==> config.mk <==
export PLATFORM = ihp-sg13g2
export DESIGN_NAME = log_dotp_scheduler
export DESIGN_NICKNAME = d
export VERILOG_FILES = /design/src/rtl/log_dotp_scheduler.sv
export SDC_FILE = /design/constraint.sdc
export NUM_CORES = 1
export LEC_CHECK = 0
export ABC_CLOCK_PERIOD_IN_PS = 1100
export BUFFER_PORTS_ARGS = -buffer_cell sg13g2_buf_2
export CORE_AREA = 18 18 314 317
export DETAILED_ROUTE_END_ITERATION = 12
export DIE_AREA = 0 0 332 335
export PLACE_DENSITY_LB_ADDON = 0.3
export SLEW_MARGIN = 40
export SYNTH_ARGS = -nofsm -noshare
export SYNTH_HDL_FRONTEND = slang
export SYNTH_SLANG_ARGS = --single-unit
export TNS_END_PERCENT = 10
==> constraint.sdc <==
create_clock -name clk -period 1.1 [get_ports clk]
set_input_delay 0.22 -clock clk [delete_from_list [all_inputs] [get_ports clk]]
set_output_delay 0.22 -clock clk [all_outputs]
set_load 0.02 [all_outputs]
==> src/rtl/log_dotp_scheduler.sv <==
// Two-requester round-robin front end for a fixed-latency log-domain dot-product datapath.
// Issued operations carry a requester tag down a LAT-deep pipe so results are routed back in order.
module log_dotp_scheduler #(
    parameter int WIDTH     = 16,
    parameter int LEN       = 8,
    parameter int LOG_WIDTH = 17,
    parameter int LAT       = 5,
    localparam int OPW      = 2*LEN*(LOG_WIDTH+2)
) (
    input  logic             clk,
    input  logic             reset,
    input  logic             req0_valid,
    input  logic [OPW-1:0]   req0_opnd,
    output logic             req0_ready,
    input  logic             req1_valid,
    input  logic [OPW-1:0]   req1_opnd,
    output logic             req1_ready,
    input  logic             drain,
    output logic [OPW-1:0]   dp_opnd,
    output logic             dp_issue,
    input  logic [WIDTH-1:0] dp_result,
    output logic             res0_valid,
    output logic [WIDTH-1:0] res0_data,
    output logic             res1_valid,
    output logic [WIDTH-1:0] res1_data,
    output logic             busy
);

    logic             grant0_s;
    logic             grant1_s;
    logic             last_grant_r;
    logic             dp_issue_r;
    logic [OPW-1:0]   dp_opnd_r;
    logic             issue_tag_r;
    logic [LAT-1:0]   pipe_vld_r;
    logic [LAT-1:0]   pipe_tag_r;
    logic             out_vld_s;
    logic             out_tag_s;
    logic             res0_valid_r;
    logic             res1_valid_r;
    logic [WIDTH-1:0] res0_data_r;
    logic [WIDTH-1:0] res1_data_r;

    // Grant arbitration: single requester wins outright, contention goes to the one not served last.
    always_comb begin
        grant0_s = 1'b0;
        grant1_s = 1'b0;
        if (reset || drain) begin
            grant0_s = 1'b0;
            grant1_s = 1'b0;
        end else if (req0_valid && req1_valid) begin
            if (last_grant_r) begin
                grant0_s = 1'b1;
            end else begin
                grant1_s = 1'b1;
            end
        end else if (req0_valid) begin
            grant0_s = 1'b1;
        end else if (req1_valid) begin
            grant1_s = 1'b1;
        end else begin
            grant0_s = 1'b0;
            grant1_s = 1'b0;
        end
    end

    // Issue register: capture the accepted bundle and remember who was served.
    always_ff @(posedge clk) begin
        if (reset) begin
            dp_issue_r   <= 1'b0;
            dp_opnd_r    <= '0;
            issue_tag_r  <= 1'b0;
            last_grant_r <= 1'b1;
        end else if (grant0_s || grant1_s) begin
            dp_issue_r   <= 1'b1;
            dp_opnd_r    <= grant1_s ? req1_opnd : req0_opnd;
            issue_tag_r  <= grant1_s;
            last_grant_r <= grant1_s;
        end else begin
            dp_issue_r   <= 1'b0;
            dp_opnd_r    <= dp_opnd_r;
            issue_tag_r  <= issue_tag_r;
            last_grant_r <= last_grant_r;
        end
    end

    // Tag pipe: mirrors the datapath latency, never stalls.
    always_ff @(posedge clk) begin
        if (reset) begin
            pipe_vld_r <= '0;
            pipe_tag_r <= '0;
        end else begin
            pipe_vld_r[0] <= dp_issue_r;
            pipe_tag_r[0] <= issue_tag_r;
            for (int i = 1; i < LAT; i++) begin
                pipe_vld_r[i] <= pipe_vld_r[i-1];
                pipe_tag_r[i] <= pipe_tag_r[i-1];
            end
        end
    end

    assign out_vld_s = pipe_vld_r[LAT-1];
    assign out_tag_s = pipe_tag_r[LAT-1];

    // Result routing: the emerging tag picks which requester's data register captures dp_result.
    always_ff @(posedge clk) begin
        if (reset) begin
            res0_valid_r <= 1'b0;
            res1_valid_r <= 1'b0;
            res0_data_r  <= '0;
            res1_data_r  <= '0;
        end else begin
            res0_valid_r <= out_vld_s && !out_tag_s;
            res1_valid_r <= out_vld_s && out_tag_s;
            if (out_vld_s && !out_tag_s) begin
                res0_data_r <= dp_result;
            end else begin
                res0_data_r <= res0_data_r;
            end
            if (out_vld_s && out_tag_s) begin
                res1_data_r <= dp_result;
            end else begin
                res1_data_r <= res1_data_r;
            end
        end
    end

    assign req0_ready = grant0_s;
    assign req1_ready = grant1_s;
    assign dp_issue   = dp_issue_r;
    assign dp_opnd    = dp_opnd_r;
    assign res0_valid = res0_valid_r;
    assign res1_valid = res1_valid_r;
    assign res0_data  = res0_data_r;
    assign res1_data  = res1_data_r;
    // Pending captures are already represented by the last pipe stage.
    assign busy       = dp_issue_r | (|pipe_vld_r) | res0_valid_r | res1_valid_r;

endmodule

==> key figures, run 1 <==
Run status
  • Outcome: finished, violations left
  • Failing checks: negative setup slack

GRT
  • Pin count of the biggest net entering global routing: 9
  • Vias in the first global route: 19,800
  • Grt ovf: 0
  • Wire length of the first global-routing pass: 164,000 um
  • Antenna violations before repair: 0
  • Aggregate global-route resource usage: 13.3%

Power and ir drop
  • Switching Power: 6460 uW
  • Part of the power in combinational logic: 11.8%
  • Switching fraction of total power: 19.0%
  • Total power: 34,000 uW
  • Sequential power share: 54.3%
  • Power Density: 687 mW/mm^2
  • Max IR drop VDD: 20.3 mV
  • P_int: 27,500 uW
  • Leak Pwr: 2.75 uW
  • Clock Power Share: 33.9%

Timing
  • Fmax: 851 MHz
  • Max_slew headroom: 91.8%
  • Final WS setup: -0.0754 ns
  • Final Hold Vio Count: 0
  • Slew Limit Fails: 0
  • RSZ-0062 raised after global routing: true
  • Clock skew: 0.00540 ns
  • Period utilization: 107%
  • Setup violators final: 139
  • Final worst path period need: 1.18 ns
  • Actual slew at the worst max-slew pin: 0.207 ns
  • Max-fanout violation count: 0

Finish
  • Area grow syn2layout: 58.6%
  • Number of diodes: 0
  • Final core occ: 56.7%
  • Final net count: 4,070
  • Filler cells: 4,713
  • Most common cell after layout, fill and taps aside: buf_2
  • Commonest non-fill, non-tap cells in the layout: 1,019 x buf_2, 352 x nand2_1, 351 x dfrbpq_1, 351 x tiehi, 307 x inv_1
  • Final instance area: 0.0494 sq mm
  • Share of layout cells above drive strength 1: 39.4%

Drt
  • Metal3 wire len: 54,700 um
  • First drt pass iteration count: 5
  • Vias: 19,800
  • DR WL/cell: 34.8 um
  • Iteration-0 DRC Markers: 1,738
  • Routed wl Metal4: 5770 um
  • Total wire length: 120,000 um
  • Drt drc: 0
  • DR top layer: Metal5
  • Antenna Nets Post-Route: 0
  • WL Metal2: 59,400 um
  • Via-to-Cell Ratio: 5.76

Worst setup path
  • Worst Path Max Fanout: 8
  • Worst setup EP type: flop
  • CP Class: reg -> reg
  • Setup crit start kind: flop
  • Worst Path Arrival: 1.31 ns
  • Worst EP required: 1.23 ns

Yosys
  • Syn. warnings: 1
  • Syn Area/Cell: 16.6 sq um
  • Syn Std Cell Area: 0.0312 sq mm
  • Synth Instances: 1,879
  • Seq cells post-synth: 351
  • Synth area leaders: dfrbpq_1 55%, a221oi_1 14%, a21oi_1 9.8%, nand2_1 8.7%, inv_1 5.3%
  • Top-area cell type share of the netlist area: 55.2%
  • Cell taking the most area after synthesis: dfrbpq_1
  • Seq/Total Area, Yosys: 55.2%
  • Synth unique cells: 21

Placement
  • DP Area: 0.0445 sq mm
  • Final HPWL DP: 102,000 um
  • # port buffers: 970
  • Routability cong.: 0.659

Floorplan
  • Io pins: 971
  • # rows: 78
  • Initial Util: 35.8%
  • Die width: 332 um
  • Die Height: 335 um
  • Tapcell Cnt: 0
  • DIE AREA: 0.111 sq mm
  • Core Footprint: 0.0872 sq mm

Run
  • Max-cap violations: 0

Clock network
  • Clock Sinks: 351
  • CTS clk-pin slew, worst paths: 0.03 ns
  • H-tree lvl count: 3
  • Worst-Skew Late Latency: 0.28 ns
  • CTS tree: built
  • Root Buffer: buf_16
  • Inserted Clock Buffers: 53
  • Clk buf depth: 3

Min path
  • Hold Crit Class: in -> reg
metal layers:
metal | vias to the layer above | track usage (%)
Metal5 | - | 0
Metal4 | 6 | 0.464
Metal3 | 767 | 21.9
Metal2 | 9440 | 31.9
Metal1 | 9615 | -
sequential cells by signal (all words and copies together), names as in the netlist:
| register | cells |
|---|---|
| res0_data | 16 |
| res1_data | 16 |
| last_grant_r | 1 |
| dp_opnd | 304 |
| res0_valid | 1 |
| pipe_tag_r | 5 |
| res1_valid | 1 |
| issue_tag_r | 1 |
| pipe_vld_r | 5 |
| dp_issue | 1 |
timing repair:
action	CTS	global route
resized for setup	138	155
endpoints found under the setup margin	291	316
setup buffers	11	8
pin swaps	81	204
hold buffers	0	0
cell families (layout without fill, tap and decap cells):
family | Yosys count | in the layout | synth area share [%]
AOI/OAI and AO/OA | 641 | 641 | 24.0
buffers and inverters | 489 | 1704 | 11.5
DFF | 351 | 351 | 55.2
other | 1 | 351 | 0.0233
and+or+nand+nor | 397 | 397 | 9.39
power groups by stage:
stage | Clock [uW] | Sequential [uW] | Combinational (uW)
6_report | 11500 | 18400 | 4000
3_3_place_gp | 0 | 18600 | 3600
4_1_cts | 11600 | 18400 | 3800
2_1_floorplan | 0 | 18900 | 1200
5_1_grt | 12100 | 18500 | 4300
3_5_place_dp | 0 | 18600 | 3660
cell usage after synthesis, drive strengths merged:
| cell | n |
|---|---|
| buf | 182 |
| inv | 307 |
| and2 | 1 |
| o21ai | 1 |
| tiehi | 1 |
| nand2b | 4 |
| and3 | 1 |
| nand2 | 372 |
| a221oi | 304 |
| nand3 | 1 |
| dfrbpq | 351 |
| nor2b | 11 |
| nor2 | 5 |
| a21oi | 336 |
| nor4 | 2 |
critical path, stage by stage, from the launching register on:
cell and delay [ns]:
dfrbpq_1 0.17, nand2_1 0.03, nand3_1 0.10, inv_2 0.11
buf_1 0.11, buf_8 0.09, buf_16 0.07, buf_16 0.07
buf_16 0.07, a21oi_2 0.05, a221oi_1 0.15
layout make-up:
| type | count | area (sq um) | area share [%] |
|---|---|---|---|
| inverters | 307 | 1670 | 3.38 |
| multi-input cells | 1038 | 11000 | 22.3 |
| flip-flops and latches | 351 | 17200 | 34.8 |
| tie cells | 351 | 2550 | 5.15 |
| clock buffers | 57 | 2590 | 5.23 |
| repair buffers | 1339 | 14400 | 29.2 |
| clock inverters | 1 | 5.44 | 0.0110 |
final timing paths:
path	slack (ns)	from	endpoint	cells after the start
worst min register to register	0.26	pipe_tag_r[1]$_SDFF_PP0_	pipe_tag_r[2]$_SDFF_PP0_	1
worst max-delay path	-0.08	last_grant_r$_SDFFE_PP1P_	dp_opnd[270]$_SDFFE_PP0P_	10
worst max register to register	-0.08	last_grant_r$_SDFFE_PP1P_	dp_opnd[270]$_SDFFE_PP0P_	10
worst min-delay path	0.11	req0_opnd[232]	dp_opnd[232]$_SDFFE_PP0P_	3
through the flow:
| step | hold WS, ns | TNS, ns | cells | worst slack, ns |
|---|---|---|---|---|
| 2_1_floorplan | 0.246 | -1.45 | 2229 | -0.00726 |
| 3_3_place_gp | 0.249 | -88.76 | 3367 | -0.403 |
| 3_5_place_dp | 0.251 | -93.07 | 3371 | -0.429 |
| 4_1_cts | 0.0535 | -8.71 | 3438 | -0.127 |
| 5_1_grt | 0.0621 | -29.32 | 3444 | -0.187 |
| 6_report | 0.114 | -2.69 | 3444 | -0.0754 |
(Power assumes the default switching activity.)
==> run 2, diff against run 1 <==
- ABC_AREA: not set -> 1
- CORE_AREA: 18 18 314 317 -> not set
- CORE_UTILIZATION: not set -> 47
- DIE_AREA: 0 0 332 335 -> not set
==> run 2 against run 1 <==
- the run still ends with negative setup slack unresolved
- power is 6.0% higher
- maximum frequency decreased by 5.9%
- synthesized area is 41% higher
- hold slack gained 0.0032 ns
- design area grew 23%
- via count up 20%
- sequential power barely moved
- utilization is 9.1 points higher
- combinational power up 49%
- non-clock buffer count increased by 81
- critical path type unchanged
==> key figures, run 2 <==
Run status
  • Failing checks: negative setup slack
  • Outcome: finished, violations left

Timing
  • Max_slew headroom: 90.2%
  • Fmax: 801 MHz
  • Slew Limit Fails: 0
  • Final WS setup: -0.149 ns
  • Final Hold Vio Count: 0
  • Clock skew: 0.00592 ns
  • RSZ-0062 raised after global routing: true
  • Setup violators final: 306
  • Setup_tns: -27.78 ns
  • Final worst path period need: 1.25 ns
  • Max-fanout violation count: 0
  • Actual slew at the worst max-slew pin: 0.245 ns
  • Period utilization: 114%

Worst setup path
  • Worst Path Max Fanout: 8
  • CP Class: reg -> reg
  • Most used cell along the critical path: buf_2
  • Crit Reg-Reg Startpoint: last_grant_r$_SDFFE_PP1P_
  • CP cell instances: inv_2 -> nand2_2 -> nand3_1 -> buf_2 -> buf_2 -> buf_8 -> buf_8 -> buf_2 -> nand3_1 -> nand2_1 -> nor2_1
  • WP buf/inv: 6
  • Crit-path max cell delay: 0.20 ns
  • CP Capture Point: dp_opnd[1]$_SDFFE_PP0P_
  • Worst EP required: 1.25 ns
  • Reg-to-reg endpoint: dp_opnd[1]$_SDFFE_PP0P_
  • Setup crit start kind: flop
  • CP max-delay cell: dfrbpq_2
  • Register-to-Register Path Depth: 11
  • CP delay by family, top: buffers and inverters
  • Worst Path Arrival: 1.40 ns
  • Worst path depth: 11
  • R2r setup slk: -0.15 ns
  • Worst Setup SP: last_grant_r$_SDFFE_PP1P_
  • Worst setup EP type: flop

Yosys
  • Top-area cell type share of the netlist area: 39.1%
  • Syn. warnings: 1
  • Post-synth top flop: dfrbpq_1
  • Syn Area/Cell: 14.1 sq um
  • Cell taking the most area after synthesis: dfrbpq_1
  • Synth area leaders: dfrbpq_1 39%, nand2_1 13%, nand2_2 10%, nor2b_2 7.1%, nand3_1 6.3%
  • Mux contribution to synthesized area: 0%
  • Compound-Gate Fraction of Synth Area: 1.35%
  • Synth unique cells: 21
  • Seq cells post-synth: 351
  • XOR/XNOR Fraction of Synth Area: 0%
  • Syn Std Cell Area: 0.0440 sq mm
  • Main combinational cell family by area after synthesis: simple AND/OR/NAND/NOR gates
  • Seq/Total Area, Yosys: 39.1%
  • Simple-Gate Fraction of Synth Area: 45.4%
  • Synth Instances: 3,112
  • Count leader, synth: nand2_1
  • Most common library cells after synthesis: 812 x nand2_1, 410 x nand2_2, 351 x dfrbpq_1

Finish
  • Area grow syn2layout: 38.2%
  • Fin cells: 4,723
  • Most common cell after layout, fill and taps aside: buf_2
  • Final instance area: 0.0607 sq mm
  • Final net count: 5,349
  • Commonest non-fill, non-tap cells in the layout: 1,057 x buf_2, 796 x nand2_1, 426 x nand2_2
  • Max reg flops: 304
  • Seq. cell area: 0.0172 sq mm
  • Number of diodes: 0
  • Filler cells: 4,809
  • Multi-input logic area: 0.0207 sq mm
  • Share of layout cells above drive strength 1: 47.4%

Clock network
  • Hold-fix buffers, CTS: 0
  • Root Buffer: buf_16
  • H-tree lvl count: 3
  • CTS tree: built
  • Clk buf depth: 3
  • CTS clk-pin slew, worst paths: 0.02 ns
  • Worst-Skew Late Latency: 0.29 ns
  • Clock Sinks: 351
  • Inserted Clock Buffers: 53

GRT
  • Antenna violations before repair: 0
  • Grt ovf: 0
  • Aggregate global-route resource usage: 14.0%
  • Pin count of the biggest net entering global routing: 9
  • Vias in the first global route: 23,800
  • Wire length of the first global-routing pass: 184,000 um

Placement
  • DP Area: 0.0570 sq mm
  • Final HPWL DP: 112,000 um
  • DP Cell Count: 4,653
  • # port buffers: 970
  • Routability cong.: 0.643
  • Pre-CTS setup slack: -0.460 ns

Power and ir drop
  • Max IR drop VDD: 30.7 mV
  • Leak Pwr: 2.46 uW
  • Total power: 36,000 uW
  • Power Density: 593 mW/mm^2

Floorplan
  • Die Height: 341 um
  • Tapcell Cnt: 0
  • Initial Util: 47.6%
  • # rows: 80
  • Io pins: 971
  • Die width: 341 um
  • DIE AREA: 0.116 sq mm
  • Core Footprint: 0.0923 sq mm

Drt
  • Total wire length: 130,000 um
  • Iteration-0 DRC Markers: 1,455
  • Vias: 23,800
  • DR WL/cell: 27.5 um
  • Drt drc: 0
  • Via-to-Cell Ratio: 5.04
  • Antenna Nets Post-Route: 0
  • First drt pass iteration count: 5

Min path
  • Hold Crit Class: in -> reg

Run
  • Max-cap violations: 0
==> run 2: final cells by class <==
cell class	count	area share [%]
Sequential cell	351	28.3
Clock inverter	1	0.00896
Timing Repair Buffer	1420	26.3
Multi-Input combinational cell	2218	34.0
Tie cell	351	4.19
Clock buffer	57	4.26
Inverter	325	2.96
==> run 2: kinds of logic (layout without fill, tap and decap cells) <==
kind of cell,count (synthesis),in the layout
AO/OA/AOI/OAI,65,65
flip-flops,351,351
AND/OR/NAND/NOR,2153,2153
buffers and inverters,542,1803
other,1,351
==> run 2: worst min path at each step <==
stage                                  start                         end  slack (ns)  cells past startpoint
finish                          dp_result[9]   res0_data[9]$_SDFFE_PP0P_        0.12                      3
global placement    pipe_tag_r[2]$_SDFF_PP0_    pipe_tag_r[3]$_SDFF_PP0_        0.25                      1
global route                   dp_result[10]  res1_data[10]$_SDFFE_PP0P_        0.05                      3
detailed placement  pipe_tag_r[1]$_SDFF_PP0_    pipe_tag_r[2]$_SDFF_PP0_        0.25                      1
CTS                            dp_result[15]  res0_data[15]$_SDFFE_PP0P_        0.06                      3
floorplan           pipe_tag_r[0]$_SDFF_PP0_    pipe_tag_r[1]$_SDFF_PP0_        0.25                      1
==> run 2: stage by stage <==
| stage | utilization [%] | hold slack (ns) |
|---|---|---|
| 6_report | 65.8 | 0.117 |
| 5_1_grt | 65.8 | 0.0530 |
| 4_1_cts | 65.5 | 0.0589 |
| 3_5_place_dp | 61.8 | 0.248 |
| 3_3_place_gp | 61.7 | 0.248 |
| 2_1_floorplan | - | 0.246 |
==> run 2: report_power, final <==
part	total [uW]	switching [uW]	internal, uW
registers	18700	326	18300
clock network	11400	3870	7530
logic	5950	3180	2760
==> run 2: what timing repair did <==
item,in CTS,in global routing
pin swaps,2,2
resized for setup,102,59
gates cloned,0,0
setup buffers,10,2
setup endpoints to repair,306,311
endpoints found under the hold margin,0,0
==> run 2: worst register-to-register path, delay by kind of cell (launching register included) <==
family	cells	stage delay, ns
buffers and inverters	6	0.60
and+or+nand+nor	5	0.33
DFF	1	0.20
==> run 2: layer usage <==
metal	wire length [um]	global-route usage (%)	share of wire [%]	vias up
Metal1	-	-	-	12500
Metal2	66800	34.3	51	10600
Metal3	57300	22.4	44	717
Metal4	5830	0.567	4.5	14
Metal5	104	0	0.080	-
==> run 3, diff against run 2 <==
- ABC_CLOCK_PERIOD_IN_PS: 1100 -> 1500
- CORE_AREA: not set -> 18 18 314 317
- CORE_UTILIZATION: 47 -> not set
- DIE_AREA: not set -> 0 0 332 335
- clock period: 1.1 -> 1.5 ns (I/O delays scaled with it)
==> run 3 against run 2 <==
- the flow now finishes without violations
- sequential share of layout area is 1.3 points higher
- hold slack improved by 0.084 ns
- largest power group unchanged
- non-clock buffer count shrank 23
- critical path type is now reg -> out
==> key figures, run 3 (synthesis gave the netlist of run 2 again) <==
Timing
  • Actual slew at the worst max-slew pin: 0.329 ns
  • Final worst path period need: 1.37 ns
  • Period utilization: 91.6%
  • Max_slew headroom: 86.9%
  • Slew Limit Fails: 0
  • Clock skew: 0.00658 ns
  • Max-fanout violation count: 0
  • Setup violators final: 0
  • Fmax: 728 MHz
  • Final Hold Vio Count: 0

GRT
  • Aggregate global-route resource usage: 14.6%
  • Wire length of the first global-routing pass: 183,000 um
  • Pin count of the biggest net entering global routing: 9
  • Grt ovf: 0
  • Antenna violations before repair: 0
  • Vias in the first global route: 23,600

Clock network
  • H-tree lvl count: 3
  • Worst-Skew Late Latency: 0.28 ns
  • Clk buf depth: 3
  • Inserted Clock Buffers: 53
  • CTS tree: built
  • Clock Sinks: 351
  • CTS clk-pin slew, worst paths: 0.02 ns
  • Root Buffer: buf_16

Worst setup path
  • Worst setup EP type: output port
  • Worst Path Max Fanout: 6
  • CP Class: reg -> out
  • Crit Reg-Reg Startpoint: last_grant_r$_SDFFE_PP1P_
  • Worst EP required: 1.20 ns
  • CP Capture Point: req0_ready
  • Worst Path Arrival: 1.07 ns
  • Reg-to-reg endpoint: dp_opnd[17]$_SDFFE_PP0P_
  • Worst Setup SP: last_grant_r$_SDFFE_PP1P_
  • R2r setup slk: 0.15 ns
  • Setup crit start kind: flop
  • Register-to-Register Path Depth: 11

Finish
  • Max reg flops: 304
  • Final net count: 5,326
  • Most common cell after layout, fill and taps aside: buf_2
  • Area grow syn2layout: 31.9%
  • Final instance area: 0.0580 sq mm
  • Filler cells: 4,578
  • Fin cells: 4,700
  • Number of diodes: 0
  • Share of layout cells above drive strength 1: 44.1%
  • Commonest non-fill, non-tap cells in the layout: 1,049 x buf_2, 812 x nand2_1, 410 x nand2_2

Drt
  • Routed wl Metal4: 5760 um
  • DR WL/cell: 27.5 um
  • Drt drc: 0
  • Metal3 wire len: 58,400 um
  • Iteration-0 DRC Markers: 1,685
  • Total wire length: 129,000 um
  • First drt pass iteration count: 5
  • Via-to-Cell Ratio: 5.03
  • Vias: 23,600
  • WL Metal2: 65,000 um
  • Antenna Nets Post-Route: 0

Placement
  • Routability cong.: 0.662
  • # port buffers: 970
  • Final HPWL DP: 111,000 um
  • DP Cell Count: 4,639
  • DP Area: 0.0553 sq mm

Floorplan
  • Die width: 332 um
  • Io pins: 971
  • Tapcell Cnt: 0
  • Initial Util: 50.4%
  • # rows: 78
  • DIE AREA: 0.111 sq mm
  • Die Height: 335 um
  • Core Footprint: 0.0872 sq mm

Run status
  • Outcome: completed

Min path
  • Hold Crit Class: in -> reg

Power and ir drop
  • Power Density: 451 mW/mm^2
  • Max IR drop VDD: 24.6 mV
  • Leak Pwr: 2.23 uW

Run
  • Max-cap violations: 0
[run 3: changes by cell type in the layout (fill, tap and decap cells not counted), sizes merged]
cell | before | now
buf | 1477 | 1454
[run 3: how the worst min path moves through the flow]
stage | from | endpoint | slack, ns | cells past startpoint
after global placement | pipe_tag_r[3]$_SDFF_PP0_ | pipe_tag_r[4]$_SDFF_PP0_ | 0.25 | 1
after floorplan | pipe_tag_r[0]$_SDFF_PP0_ | pipe_tag_r[1]$_SDFF_PP0_ | 0.25 | 1
after global routing | dp_result[3] | res0_data[3]$_SDFFE_PP0P_ | 0.14 | 3
final | dp_result[0] | res0_data[0]$_SDFFE_PP0P_ | 0.20 | 3
after CTS | dp_result[3] | res1_data[3]$_SDFFE_PP0P_ | 0.13 | 3
after detailed placement | pipe_tag_r[1]$_SDFF_PP0_ | pipe_tag_r[2]$_SDFF_PP0_ | 0.25 | 1
[run 3: where the power goes]
group | internal (uW) | switching (uW)
Sequential | 13400 | 229
Combinational | 1750 | 2280
Clock | 5530 | 2950
Total | 20700 | 5460
[run 3: cell type report]
type | count | area, sq um | area share (%)
Inverter | 325 | 1780 | 3.07
Clock buffer | 57 | 2590 | 4.46
Tie cell | 351 | 2550 | 4.39
Multi-Input combinational cell | 2218 | 20500 | 35.4
Clock inverter | 1 | 5.44 | 0.00939
Sequential cell | 351 | 17200 | 29.6
Timing Repair Buffer | 1397 | 13300 | 23.0
[run 3: metrics by stage]
stage	TNS (ns)	power, uW	setup WS, ns	hold WS, ns	utilization, %
2_1_floorplan	0	16100	0.272	0.246	-
3_3_place_gp	-5.49	17700	-0.0829	0.247	63.4
3_5_place_dp	-10.31	17700	-0.179	0.253	63.5
4_1_cts	0	26200	0.000571	0.130	66.5
5_1_grt	-0.0350	26900	-0.0350	0.138	66.5
6_report	0	26200	0.126	0.202	66.5
[run 3: routing by layer]
layer / up-vias / track usage, % / part of all wire (%)
Metal4: 2 / 0.590 / 4.5
Metal5: - / 0 / 0.0015
Metal2: 10600 / 35.1 / 50
Metal3: 649 / 23.8 / 45
Metal1: 12400 / - / -
[run 3: critical path, stage by stage, from the launching register on]
cell	delay (ns)
dfrbpq_1	0.20
inv_1	0.04
nand2_1	0.03
nand3_1	0.08
buf_4	0.10
buf_8	0.08
buf_2	0.10
inv_1	0.04
buf_2	0.11
[run 3: repair_timing]
action | in CTS | in global routing
endpoints found under the setup margin | 2 | 20
setup buffers | 1 | 2
gates resized for setup | 1 | 6
pin swaps | 1 | 0
hold buffers | 0 | 0
